File: config.mk
export PLATFORM = asap7
export DESIGN_NAME = frame_write_ctrl_flat
export DESIGN_NICKNAME = d
export VERILOG_FILES = /design/src/rtl/frame_write_ctrl_pkg.sv /design/src/rtl/frame_write_ctrl_if.sv /design/src/rtl/frame_write_ctrl_raster_cnt.sv /design/src/rtl/frame_write_ctrl.sv /design/src/flat_wrapper.sv
export SDC_FILE = /design/constraint.sdc
export NUM_CORES = 1
export LEC_CHECK = 0
export BUFFER_PORTS_ARGS = -buffer_cell BUFx2_ASAP7_75t_R
export CAP_MARGIN = 20
export CORE_MARGIN = 1.2
export CORE_UTILIZATION = 50
export CORNER = BC
export CTS_CLUSTER_DIAMETER = 50
export DETAILED_ROUTE_END_ITERATION = 10
export PLACE_DENSITY = 0.9
export SYNTH_ARGS = -nofsm -noshare
export SYNTH_HDL_FRONTEND = slang
export SYNTH_SLANG_ARGS = --single-unit
export TNS_END_PERCENT = 10
File: constraint.sdc
# times in ps, capacitances in fF
create_clock -name clk -period 370 [get_ports clk]
set_input_delay 18.5 -clock clk [delete_from_list [all_inputs] [get_ports clk]]
set_output_delay 18.5 -clock clk [all_outputs]
set_load 0.5 [all_outputs]
File: src/rtl/frame_write_ctrl_pkg.sv
// Shared display constants, packer state encoding and raster address helper.
// Used by the frame writer, its raster counter and the bus interfaces.
package display_pkg;

    localparam int H_PIX   = 100;
    localparam int V_LINES = 100;
    localparam int PIX_W   = 24;
    localparam int CW      = 10;
    localparam int AW      = $clog2(H_PIX * V_LINES);

    typedef enum logic [1:0] {
        PACK0,
        PACK1,
        PACK2,
        WAIT_WR
    } pack_state_t;

    // Widen before multiplying so legal coordinates never truncate.
    function automatic logic [AW-1:0] addr_of(
        input logic [CW-1:0] x,
        input logic [CW-1:0] y
    );
        return AW'(y) * AW'(H_PIX) + AW'(x);
    endfunction

endpackage

File: src/rtl/frame_write_ctrl_if.sv
// Byte-stream handshake and single-port frame memory bus.
// Master drives the request side; slave answers it.
interface byte_stream_if;
    import display_pkg::*;

    logic       byte_valid;
    logic [7:0] byte_in;
    logic       byte_ready;

    modport master (
        output byte_valid,
        output byte_in,
        input  byte_ready
    );

    modport slave (
        input  byte_valid,
        input  byte_in,
        output byte_ready
    );
endinterface

interface frame_mem_if;
    import display_pkg::*;

    logic             mem_en;
    logic             mem_we;
    logic [AW-1:0]    mem_addr;
    logic [PIX_W-1:0] mem_wdata;
    logic [PIX_W-1:0] mem_rdata;

    modport master (
        output mem_en,
        output mem_we,
        output mem_addr,
        output mem_wdata,
        input  mem_rdata
    );

    modport slave (
        input  mem_en,
        input  mem_we,
        input  mem_addr,
        input  mem_wdata,
        output mem_rdata
    );
endinterface

File: src/rtl/frame_write_ctrl_raster_cnt.sv
// Raster position of the next pixel write, with clear, advance and
// a registered end-of-frame pulse.
module pixel_raster_cnt
    import display_pkg::*;
(
    input  logic          clk,
    input  logic          rst_n,
    input  logic          clr,
    input  logic          adv,
    output logic [CW-1:0] x,
    output logic [CW-1:0] y,
    output logic          frame_done
);

    logic x_last;
    logic y_last;

    assign x_last = (x == CW'(H_PIX - 1));
    assign y_last = (y == CW'(V_LINES - 1));

    always_ff @(posedge clk or negedge rst_n) begin
        if (!rst_n) begin
            x          <= '0;
            y          <= '0;
            frame_done <= 1'b0;
        end else begin
            frame_done <= 1'b0;
            if (clr) begin
                x <= '0;
                y <= '0;
            end else if (adv) begin
                if (x_last) begin
                    x          <= '0;
                    y          <= y_last ? '0 : y + CW'(1);
                    frame_done <= y_last;
                end else begin
                    x <= x + CW'(1);
                end
            end
        end
    end

endmodule

File: src/rtl/frame_write_ctrl.sv
// Packs bytes into 24-bit pixels and writes them in raster order,
// sharing the frame memory port with scan-out reads (reads win).
module frame_write_ctrl
    import display_pkg::*;
(
    input  logic             clk,
    input  logic             rst_n,
    input  logic             sof,
    byte_stream_if.slave     bs,
    input  logic             rd_req,
    input  logic [CW-1:0]    rd_x,
    input  logic [CW-1:0]    rd_y,
    output logic             rd_valid,
    output logic [PIX_W-1:0] rd_data,
    frame_mem_if.master      mem,
    output logic [CW-1:0]    wr_x,
    output logic [CW-1:0]    wr_y,
    output logic             frame_done
);

    pack_state_t      state;
    logic [PIX_W-1:0] pix;
    logic             accept;
    logic             wr_grant;
    logic             wr_do;
    logic             rd_ok;
    logic             rd_oor_q;

    assign bs.byte_ready = (state != WAIT_WR);
    assign accept        = bs.byte_valid && bs.byte_ready;
    assign wr_grant      = (state == WAIT_WR) && !rd_req;
    assign wr_do         = wr_grant && !sof;

    assign rd_ok = rd_req
                && (rd_x < CW'(H_PIX))
                && (rd_y < CW'(V_LINES));

    always_comb begin
        mem.mem_en    = 1'b0;
        mem.mem_we    = 1'b0;
        mem.mem_addr  = '0;
        mem.mem_wdata = '0;
        unique case (1'b1)
            rd_ok: begin
                mem.mem_en   = 1'b1;
                mem.mem_addr = addr_of(rd_x, rd_y);
            end
            wr_do: begin
                mem.mem_en    = 1'b1;
                mem.mem_we    = 1'b1;
                mem.mem_addr  = addr_of(wr_x, wr_y);
                mem.mem_wdata = pix;
            end
            default: ;
        endcase
    end

    // sof drops any partial pixel; a byte taken with it starts pixel (0,0).
    always_ff @(posedge clk or negedge rst_n) begin
        if (!rst_n) begin
            state <= PACK0;
            pix   <= '0;
        end else if (sof) begin
            state <= accept ? PACK1 : PACK0;
            pix   <= accept ? PIX_W'(bs.byte_in) : '0;
        end else begin
            unique case (state)
                PACK0: if (accept) begin
                    pix[7:0] <= bs.byte_in;
                    state    <= PACK1;
                end
                PACK1: if (accept) begin
                    pix[15:8] <= bs.byte_in;
                    state     <= PACK2;
                end
                PACK2: if (accept) begin
                    pix[23:16] <= bs.byte_in;
                    state      <= WAIT_WR;
                end
                WAIT_WR: if (!rd_req) begin
                    state <= PACK0;
                end
            endcase
        end
    end

    always_ff @(posedge clk or negedge rst_n) begin
        if (!rst_n) begin
            rd_valid <= 1'b0;
            rd_oor_q <= 1'b0;
        end else begin
            rd_valid <= rd_req;
            rd_oor_q <= rd_req && !rd_ok;
        end
    end

    // Out-of-range reads never touched memory, so return zero.
    assign rd_data = (rd_valid && !rd_oor_q) ? mem.mem_rdata : '0;

    pixel_raster_cnt u_raster (
        .clk        (clk),
        .rst_n      (rst_n),
        .clr        (sof),
        .adv        (wr_do),
        .x          (wr_x),
        .y          (wr_y),
        .frame_done (frame_done)
    );

endmodule

File: src/flat_wrapper.sv
// flat-port wrapper written by rule: the top's interface ports become plain ports
module frame_write_ctrl_flat import display_pkg::*;
  (clk, rst_n, sof, rd_req, rd_x, rd_y, rd_valid, rd_data, wr_x, wr_y, frame_done, bs_byte_valid, bs_byte_in, bs_byte_ready, mem_mem_en, mem_mem_we, mem_mem_addr, mem_mem_wdata, mem_mem_rdata);
  byte_stream_if bs_i ();
  frame_mem_if mem_i ();
  input  logic clk;
  input  logic rst_n;
  input  logic sof;
  input  logic rd_req;
  input  logic [CW-1:0] rd_x;
  input  logic [CW-1:0] rd_y;
  output logic rd_valid;
  output logic [PIX_W-1:0] rd_data;
  output logic [CW-1:0] wr_x;
  output logic [CW-1:0] wr_y;
  output logic frame_done;
  input wire logic [$bits(bs_i.byte_valid)-1:0] bs_byte_valid;
  input wire logic [$bits(bs_i.byte_in)-1:0] bs_byte_in;
  output wire logic [$bits(bs_i.byte_ready)-1:0] bs_byte_ready;
  output wire logic [$bits(mem_i.mem_en)-1:0] mem_mem_en;
  output wire logic [$bits(mem_i.mem_we)-1:0] mem_mem_we;
  output wire logic [$bits(mem_i.mem_addr)-1:0] mem_mem_addr;
  output wire logic [$bits(mem_i.mem_wdata)-1:0] mem_mem_wdata;
  input wire logic [$bits(mem_i.mem_rdata)-1:0] mem_mem_rdata;
  assign bs_i.byte_valid = bs_byte_valid;
  assign bs_i.byte_in = bs_byte_in;
  assign bs_byte_ready = bs_i.byte_ready;
  assign mem_mem_en = mem_i.mem_en;
  assign mem_mem_we = mem_i.mem_we;
  assign mem_mem_addr = mem_i.mem_addr;
  assign mem_mem_wdata = mem_i.mem_wdata;
  assign mem_i.mem_rdata = mem_mem_rdata;
  frame_write_ctrl u_core (.clk(clk), .rst_n(rst_n), .sof(sof), .bs(bs_i), .rd_req(rd_req), .rd_x(rd_x), .rd_y(rd_y), .rd_valid(rd_valid), .rd_data(rd_data), .mem(mem_i), .wr_x(wr_x), .wr_y(wr_y), .frame_done(frame_done));
endmodule
==> results.txt, run 1 <==
- Total power draw: 486 µW
- Placed wire-length estimate: between 1000 and 1500 µm
- The number of slew-limit violations in the final report is 0.
* Die Span X: between 10 and 15 µm
- The detail route stage leaves a number of antenna-violating nets equal to 0.
- The number of cells on the worst reg-to-reg path is 11.
- Dividing the detail-routed via count by the number of cells gives slightly below 7.
* Worst reg2reg path endpoint: u_core.u_raster.y[9]
- Asr flop ratio synth: 100%
- In the synthesized netlist, the number of instances is between 500 and 600.
- The startpoint identified for the worst register-to-register timing path is u_core.u_raster.x[3].
* Minimum period implied by the final worst setup slack: ~410 ps
- Static Leakage: around 0.059 µW
* Startpoint types: register
* Crit path setup slack, layout: -44.4 ps
- In this run the number of H-tree levels came out at 2.
- Timing would allow up to roughly 2400 MHz.
* Top FF cell, synth: DFFASRHQNx1_ASAP7_75t_R
* Via count: ~6.1k
- Clock-pin slew on the worst setup and hold paths: 22 ps
* Total Wirelength: between 1500 and 2000 µm
* Detailed-routed wire length on M4: between 200 and 250 µm
- Averaged over all synthesized cells, the footprint is around 0.13 µm².
- Setup repair after global routing could not meet its margin everywhere.
- Initial Util: roughly 52%
* 1st-pass router iterations: 3
- R2R setup slack: 55 ps
- Type of element capturing the critical path: output pin
* CTS root buf: BUFx4_ASAP7_75t_R
- Standard cell core area: between 100 and 150 µm²
* Number of placed cells counting well taps: around 860
- Share of layout cells above drive strength 1: 49.0%
- Synthesized area: 74.1 µm²
- Longest Clk Path Bufs: 2
- Count of different cell masters after synthesis: between 40 and 50
* Skew final: between 2 and 3 ps
* Clock sink total: 49
- Vertical die dimension: 14.6 µm
* DIE AREA: 212 µm²
- Compared with the post-synthesis result, the final layout area differs by 24.0%.
- Global-route wire length before repair: 2730 µm
- Summed over all layers, the global routing overflow is 0.
- Maximum number of pins on one net before global-route repair: 50
- Clock tree from TritonCTS: done
- For the pin with the worst max-slew slack, the measured transition is approximately 170 ps.
* Vias in the first global route: ~5.6k
- Arrival time worst endpoint: between 300 and 400 ps
* Average wire length per cell after detail routing: between 1.5 and 2 µm
- After detailed routing, the wire length on M2 is 599 µm.
- DRC viols: 0
- Critical path type: reg -> out
* Routed wl M3: around 850 µm
- The checks that failed: negative hold slack, negative setup slack.
- CP required: 352 ps
* Number of buffers inserted by port buffering: 143
- Max-capacitance violation count: 0
- Number of buffers added by the clock tree synthesis step: 5
- Final Hold Viols: 1
* Yosys warning count: 1
* Site Rows: 44
* Class of the tightest hold or removal check: in -> async
- Peak supply drop: ~0.0024 V
* Crit-path max FO: 3
- Skew-Pair Late Insertion Delay: 44 ps
- Post-synthesis register bit count: roughly 50
- The finished layout holds between 800 and 900 standard cells, fillers aside.
- Of the synthesized area, sequential elements account for 25.1%.
- The final critical path takes up 112% of the cycle.
- Number of nets in the layout: between 800 and 900
- GP Congestion: about 0.56
- For this run, the total global-route usage over all layers was measured as approximately a tenth.
- The repair_antennas step left the layout with diodes totalling 0.
- Number of top-level pins: 144
- Power Density: roughly 5300 nW/µm²
* Worst slew slack as a fraction of its limit: between 40% and 50%
- Setup violators final: 5
* Fin Hold WS: -0.408 ps
* Result of the run: finished with violations
- After the first detailed-routing iteration, the DRC count stood at 175.
-- cell usage in the layout (no fill, tap or decap), types with 25 or more instances in the layout --
cell type                Yosys  final
AND3x1_ASAP7_75t_R          53     53
BUFx3_ASAP7_75t_R            2     29
DFFASRHQNx1_ASAP7_75t_R     49     49
XNOR2x2_ASAP7_75t_R         47     47
INVx1_ASAP7_75t_R           71     71
TIEHIx1_ASAP7_75t_R          1     49
AO21x1_ASAP7_75t_R          25     25
AND2x2_ASAP7_75t_R          57     56
AO22x1_ASAP7_75t_R          34     34
BUFx2_ASAP7_75t_R           28    163
-- worst max-delay path, stage by stage (launching register included) --
cell and delay (ps):
DFFASRHQNx1_ASAP7_75t_R 48, OR2x2_ASAP7_75t_R 21, FAx1_ASAP7_75t_R 24, INVx1_ASAP7_75t_R 12, MAJx2_ASAP7_75t_R 22, MAJx2_ASAP7_75t_R 19
INVx1_ASAP7_75t_R 9, FAx1_ASAP7_75t_R 18, MAJx2_ASAP7_75t_R 27, FAx1_ASAP7_75t_R 17, INVx1_ASAP7_75t_R 13, FAx1_ASAP7_75t_R 27
NAND2x1_ASAP7_75t_R 12, OR4x1_ASAP7_75t_R 26, OA211x2_ASAP7_75t_R 25, AO21x1_ASAP7_75t_R 17, BUFx3_ASAP7_75t_R 13
-- stage by stage --
step / TNS, ps / cell area [µm²] / util [%] / worst slack [ps]
floorplan: 0 / 76.3 / - / 4.29
global placement: 0 / 88.7 / 61.8 / 0.261
detailed placement: -3.78 / 88.7 / 61.8 / -3.78
finish: -143 / 91.9 / 64.0 / -44.4
CTS: -146 / 91.8 / 63.9 / -44.7
global route: -206 / 91.9 / 64.0 / -56.9
-- how the worst max path moves through the flow --
stage | from | to | slack [ps] | depth (start not counted)
after CTS | u_core.u_raster.y[0] | mem_mem_addr[13] | -45 | 16
after detailed placement | u_core.u_raster.y[1] | mem_mem_addr[13] | -4 | 14
final | u_core.u_raster.y[0] | mem_mem_addr[13] | -44 | 16
after floorplan | u_core.u_raster.y[1] | mem_mem_addr[13] | 4 | 13
after global routing | u_core.u_raster.y[1] | mem_mem_addr[13] | -57 | 15
after global placement | u_core.u_raster.y[1] | mem_mem_addr[13] | 0.3 | 14
-- layer usage --
| layer | GRT usage (%) | share of wire, % | vias to the layer above |
|---|---|---|---|
| M7 | 0 | 0 | - |
| M6 | 0 | 0 | 0 |
| M5 | 1.96 | 3.0 | 0 |
| M4 | 2.63 | 13 | 56 |
| M3 | 20.1 | 49 | 466 |
| M2 | 22.6 | 34 | 3281 |
| M1 | - | - | 2331 |
-- sequential cells by signal, indices dropped and copies added (netlist names) --
signal                      flops
u_core.pix                     24
u_core.rd_oor_q                 1
u_core.rd_valid                 1
u_core.state                    2
u_core.u_raster.frame_done      1
u_core.u_raster.x              10
u_core.u_raster.y              10
-- area by class of cell --
class                      instances  area (µm²)
inverter                          77        3.47
sequential                        49        18.6
tie                               49        2.14
clock inverter                     2       0.204
fill                             751        51.8
timing repair buffer             195        14.9
tap                               88        2.57
multi-input combinational        428        49.3
clock buffer                       6       0.744
-- synthesized netlist by cell type, types with 3 or more instances --
master / n / area, µm²
XOR2x2_ASAP7_75t_R: 21 / 3.37
NOR2x1_ASAP7_75t_R: 19 / 1.66
OR4x1_ASAP7_75t_R: 9 / 0.919
AND4x1_ASAP7_75t_R: 3 / 0.306
AO21x1_ASAP7_75t_R: 25 / 2.19
AO22x1_ASAP7_75t_R: 34 / 4.46
MAJx2_ASAP7_75t_R: 22 / 2.89
AOI21x1_ASAP7_75t_R: 7 / 0.816
OR3x1_ASAP7_75t_R: 24 / 2.10
INVx2_ASAP7_75t_R: 6 / 0.350
AND2x2_ASAP7_75t_R: 57 / 4.99
NAND2x1_ASAP7_75t_R: 23 / 2.01
OA21x2_ASAP7_75t_R: 16 / 1.63
FAx1_ASAP7_75t_R: 14 / 2.86
OAI21x1_ASAP7_75t_R: 10 / 1.17
DFFASRHQNx1_ASAP7_75t_R: 49 / 18.6
AO32x1_ASAP7_75t_R: 9 / 1.05
INVx1_ASAP7_75t_R: 71 / 3.11
XNOR2x1_ASAP7_75t_R: 3 / 0.525
BUFx2_ASAP7_75t_R: 28 / 2.04
XNOR2x2_ASAP7_75t_R: 47 / 7.54
OR2x2_ASAP7_75t_R: 8 / 0.700
BUFx6f_ASAP7_75t_R: 3 / 0.437
AND3x1_ASAP7_75t_R: 53 / 4.64
OA211x2_ASAP7_75t_R: 6 / 0.700
-- logic make-up (layout without fill, tap and decap cells) --
family	count (synthesis)	in the layout	share of synthesized area, %
compound gates	117	117	18.4
xor+xnor	71	71	15.4
fa+ha+maj	36	36	7.75
buf+inv	111	280	8.40
flops	49	49	25.1
other cells	1	49	0.0590
simple gates	204	204	24.9
-- power by group --
part	leakage (µW)	switching (µW)	internal, µW	total [µW]
Clock	0.000772	69.4	55.4	125
Sequential	0.00505	6.98	134	141
Combinational	0.0535	101	119	220
Total	0.0593	178	308	486
-- repair_timing --
item,CTS,global route
endpoints found under the setup margin,5,5
gates cloned,0,0
resized for setup,3,4
pin swaps,4,2
hold buffers,24,0
endpoints found under the hold margin,29,0
setup buffers,3,0
(Power assumes the default switching activity.)
==> run 2: changes to the inputs <==
--- a/config.mk
+++ b/config.mk
@@ -9,11 +9,11 @@
 export CAP_MARGIN = 20
 export CORE_MARGIN = 1.2
-export CORE_UTILIZATION = 50
+export CORE_UTILIZATION = 53
 export CORNER = BC
 export CTS_CLUSTER_DIAMETER = 50
 export DETAILED_ROUTE_END_ITERATION = 10
-export PLACE_DENSITY = 0.9
+export PLACE_DENSITY = 0.91
 export SYNTH_ARGS = -nofsm -noshare
 export SYNTH_HDL_FRONTEND = slang
 export SYNTH_SLANG_ARGS = --single-unit
-export TNS_END_PERCENT = 10
+export TNS_END_PERCENT = 30
==> constraint.sdc (replaced) <==
# times in ps, capacitances in fF
create_clock -name clk -period 500 [get_ports clk]
set_input_delay 50 -clock clk [delete_from_list [all_inputs] [get_ports clk]]
set_output_delay 50 -clock clk [all_outputs]
set_load 0.5 [all_outputs]
==> run 2 against run 1 <==
Against the previous run: the flow now finishes without violations; clock power decreased by 33%; flip-flop and latch count did not move; worst hold slack improved by 7.2 ps; final area is 4.4% lower; first-iteration DRC count increased by 31%; via count shrank 2.2%; setup slack improved by 65 ps; sequential power is 26% lower; final cell count is 5.5% lower; register-to-register slack gained 110 ps; wire length fell by 2.9%; largest power group unchanged.
==> results.txt, run 2 (synthesis results as in run 1) <==
- The first-pass detailed-route iteration total came to 4 (+1).
- The final antenna diode count came to 0 (unchanged).
* Library cell appearing most often on the critical path: FAx1_ASAP7_75t_R
* Tightest Pin Transition: 173 ps (+0.637 ps)
* Detail Route Antenna Nets: 0 (unchanged)
- The M3 routed wirelength was 842 µm (-1.3%).
* Count of final max-slew check failures: 0 (unchanged)
- The total vias in the final route is 6001 (-2.2%).
* Global-route M2 utilization: 22.5% (-0.17 points)
* Number of nets in the layout: 829 (-5.4%)
- Vertical die dimension: 14.2 µm (-2.4%)
- The tree is rooted in a BUFx4_ASAP7_75t_R.
* Worst reg2reg path endpoint: u_core.u_raster.y[9]
- The total number of cells along the worst setup path is 13 (-3).
- Number of top-level pins: 144 (unchanged)
* Cell family contributing the most delay on the critical path: adder cells
- The area of the placeable core was 137 µm² (-4.9%).
* Die Span X: 14.2 µm (-2.4%)
- The biggest fanout along the worst timing path was 11 (+8).
- GRT Util Overall: 10.0% (+0.26 points)
- The count of input and output buffers came to 143 (unchanged).
* Detailed-routed wire length on M4: 255 µm (+9.0%)
- The tightest min-delay check is of the in -> reg type.
* Longest Clk Path Bufs: 2 (unchanged)
- The cell count of the worst reg-to-reg path was 10 (-1).
- Critical path's slowest cell: DFFASRHQNx1_ASAP7_75t_R
* Filler cell count in the final layout: 657 (-13%)
- GP Congestion: 0.637 (+14%)
- Commonest non-fill, non-tap cell in the layout: BUFx2_ASAP7_75t_R
- The power density over cell area is 3940 nW/µm² (-25%).
- The worst-case clock skew is 3.49 ps (+0.766 ps).
- The reported leakage power came to 0.0543 µW (-8.3%).
- Arrival time worst endpoint: 429 ps (+33 ps)
- Launching instance or port of the critical path: u_core.u_raster.y[4]
* Largest registers: u_core.pix: 24 flops, u_core.u_raster.x: 10 flops, u_core.u_raster.y: 10 flops
* DIE AREA: 202 µm² (-4.7%)
- Register containing the most flip-flops in the final layout: u_core.pix
* Clock-pin slew on the worst setup and hold paths: 23 ps (about the same)
- The run finished with clean final reports.
* Stage delay of the slowest cell on the critical path: 75 ps (+27 ps)
* Setup violators final: 0 (-5)
- Global-route wire length before repair: 2660 µm (-2.7%)
* Skew-Pair Late Insertion Delay: 45 ps (about the same)
- TritonCTS built the clock tree.
- The total power of the final layout came to 346 µW (-29%).
- Average wire length per cell after detail routing: 2.00 µm (+2.8%)
- The top cell types in the final layout, fill and taps aside, are BUFx2_ASAP7_75t_R (143), INVx1_ASAP7_75t_R (71), AND2x2_ASAP7_75t_R (57).
- M2 routed wirelength after detailed routing: 540 µm (-9.8%)
- Sum of negative setup slack: 0 ps (+143 ps)
- Peak supply drop: 0.00265 V (+8.8%)
* Minimum period implied by the final worst setup slack: ~480 ps
- DRC viols: 0 (unchanged)
- The sum of routed wire length over all layers was 1690 µm (-2.9%).
- Clock sink total: 49 (unchanged)
* Synthesis-to-layout area growth: 18.5%
- Cells along the critical path: XNOR2x2 -> AND3x1 -> FAx1 -> INVx1 -> FAx1 -> FAx1 -> INVx1 -> FAx1 -> NAND2x1 -> OR4x1 -> OA211x2 -> AO21x1 -> BUFx2
- The number of buffers inserted by post-CTS setup repair was 0 (-3).
* Vias in the first global route: 5502 (-1.1%)
- Startpoint of the lowest-slack register-to-register path: u_core.state[1]
* Busiest metal layer after global routing: M2
* CTS H-tree depth: 2 (unchanged)
* R2R setup slack: 165 ps (+110 ps)
- Hold-fix buffer count after cts: 0 (-100%)
- The maximum number of pins on one net before global-route repair came to 50 (unchanged).
- The critical path ends at mem_mem_addr[13].
* Placement-stage worst setup slack: 73.0 ps (+76.8 ps)
- Setup repair after global routing missed its margin: no
* Final period util: roughly 96%
- Max Freq: 2090 MHz
* CP required: 450 ps (+99 ps)
* Startpoint types: register
- Number of design-rule violations left by the first detailed-router iteration: 230 (+31%)
- The worst path setup slack after routing was 20.9 ps (+65.3 ps).
* Initial Util: 54.2% (+2.7 points)
- The worst setup path is of the reg -> out kind.
- Global-route congestion overflow total: 0 (unchanged)
- DR vias/cell: 7.10 (+3.5%)
- Number of buffer and inverter stages on the critical path: 3 (-1)
* Final Hold Viols: 0 (-1)
* Number of gates resized after CTS: 0 (-3)
- Largest register FFs: 24 (unchanged)
- The worst hold path begins at rd_req.
* Fraction of M3 tracks used by global routing: 21.3% (+1.1 points)
* M4 global-route usage: 3.10% (+0.47 points)
- The worst relative slew slack was 46.1% (-0.20 points).
- The placement row count was 43 (-2.3%).
- Placed wire-length estimate: 1390 µm (-0.48%)
- Max-capacitance violation count: 0 (unchanged)
- The number of CTS-inserted buffers was 5 (unchanged).
- Type of element capturing the critical path: output pin
- Share of layout cells above drive strength 1: 45.8% (-3.2 points)
## run 2: area by class of cell
cell class / count / area (µm²) / share of cell area, %
multi-input combinational: 428 / 49.3 / 56.1
sequential: 49 / 18.6 / 21.1
timing repair buffer: 148 / 10.9 / 12.4
inverter: 77 / 3.46 / 3.93
tap: 86 / 2.51 / 2.85
tie: 49 / 2.14 / 2.44
clock buffer: 5 / 0.510 / 0.581
clock inverter: 3 / 0.510 / 0.581
## run 2: stage by stage
stage | utilization (%) | instances | cell area, µm² | hold WS, ps
5_1_grt | 64.3 | 845 | 87.8 | 5.85
6_report | 64.3 | 845 | 87.8 | 6.77
2_1_floorplan | - | 637 | 76.2 | 33.1
3_5_place_dp | 63.5 | 837 | 86.8 | 46.6
4_1_cts | 64.3 | 845 | 87.8 | 7.01
3_3_place_gp | 63.5 | 837 | 86.8 | 46.2
## run 2: worst min path at each step
stage                       to  slack (ps)  cells past startpoint
2_1_floorplan    u_core.pix[0]          33                      0
3_3_place_gp     u_core.pix[2]          46                      2
3_5_place_dp     u_core.pix[2]          47                      2
4_1_cts        u_core.rd_valid           7                      1
5_1_grt        u_core.rd_valid           6                      1
6_report       u_core.rd_valid           7                      1
## run 2: per-layer routing
layer,up-vias,share of wire (%)
M2,3243,32
M4,58,15
M3,463,50
M5,2,2.9
M6,0,0.12
M7,-,0
M1,2235,-
## run 2: report_power, final
part           total (µW)  internal [µW]  switching [µW]
clock network        83.3           29.2            54.1
registers             104           99.0            5.07
logic                 159           84.4            74.4
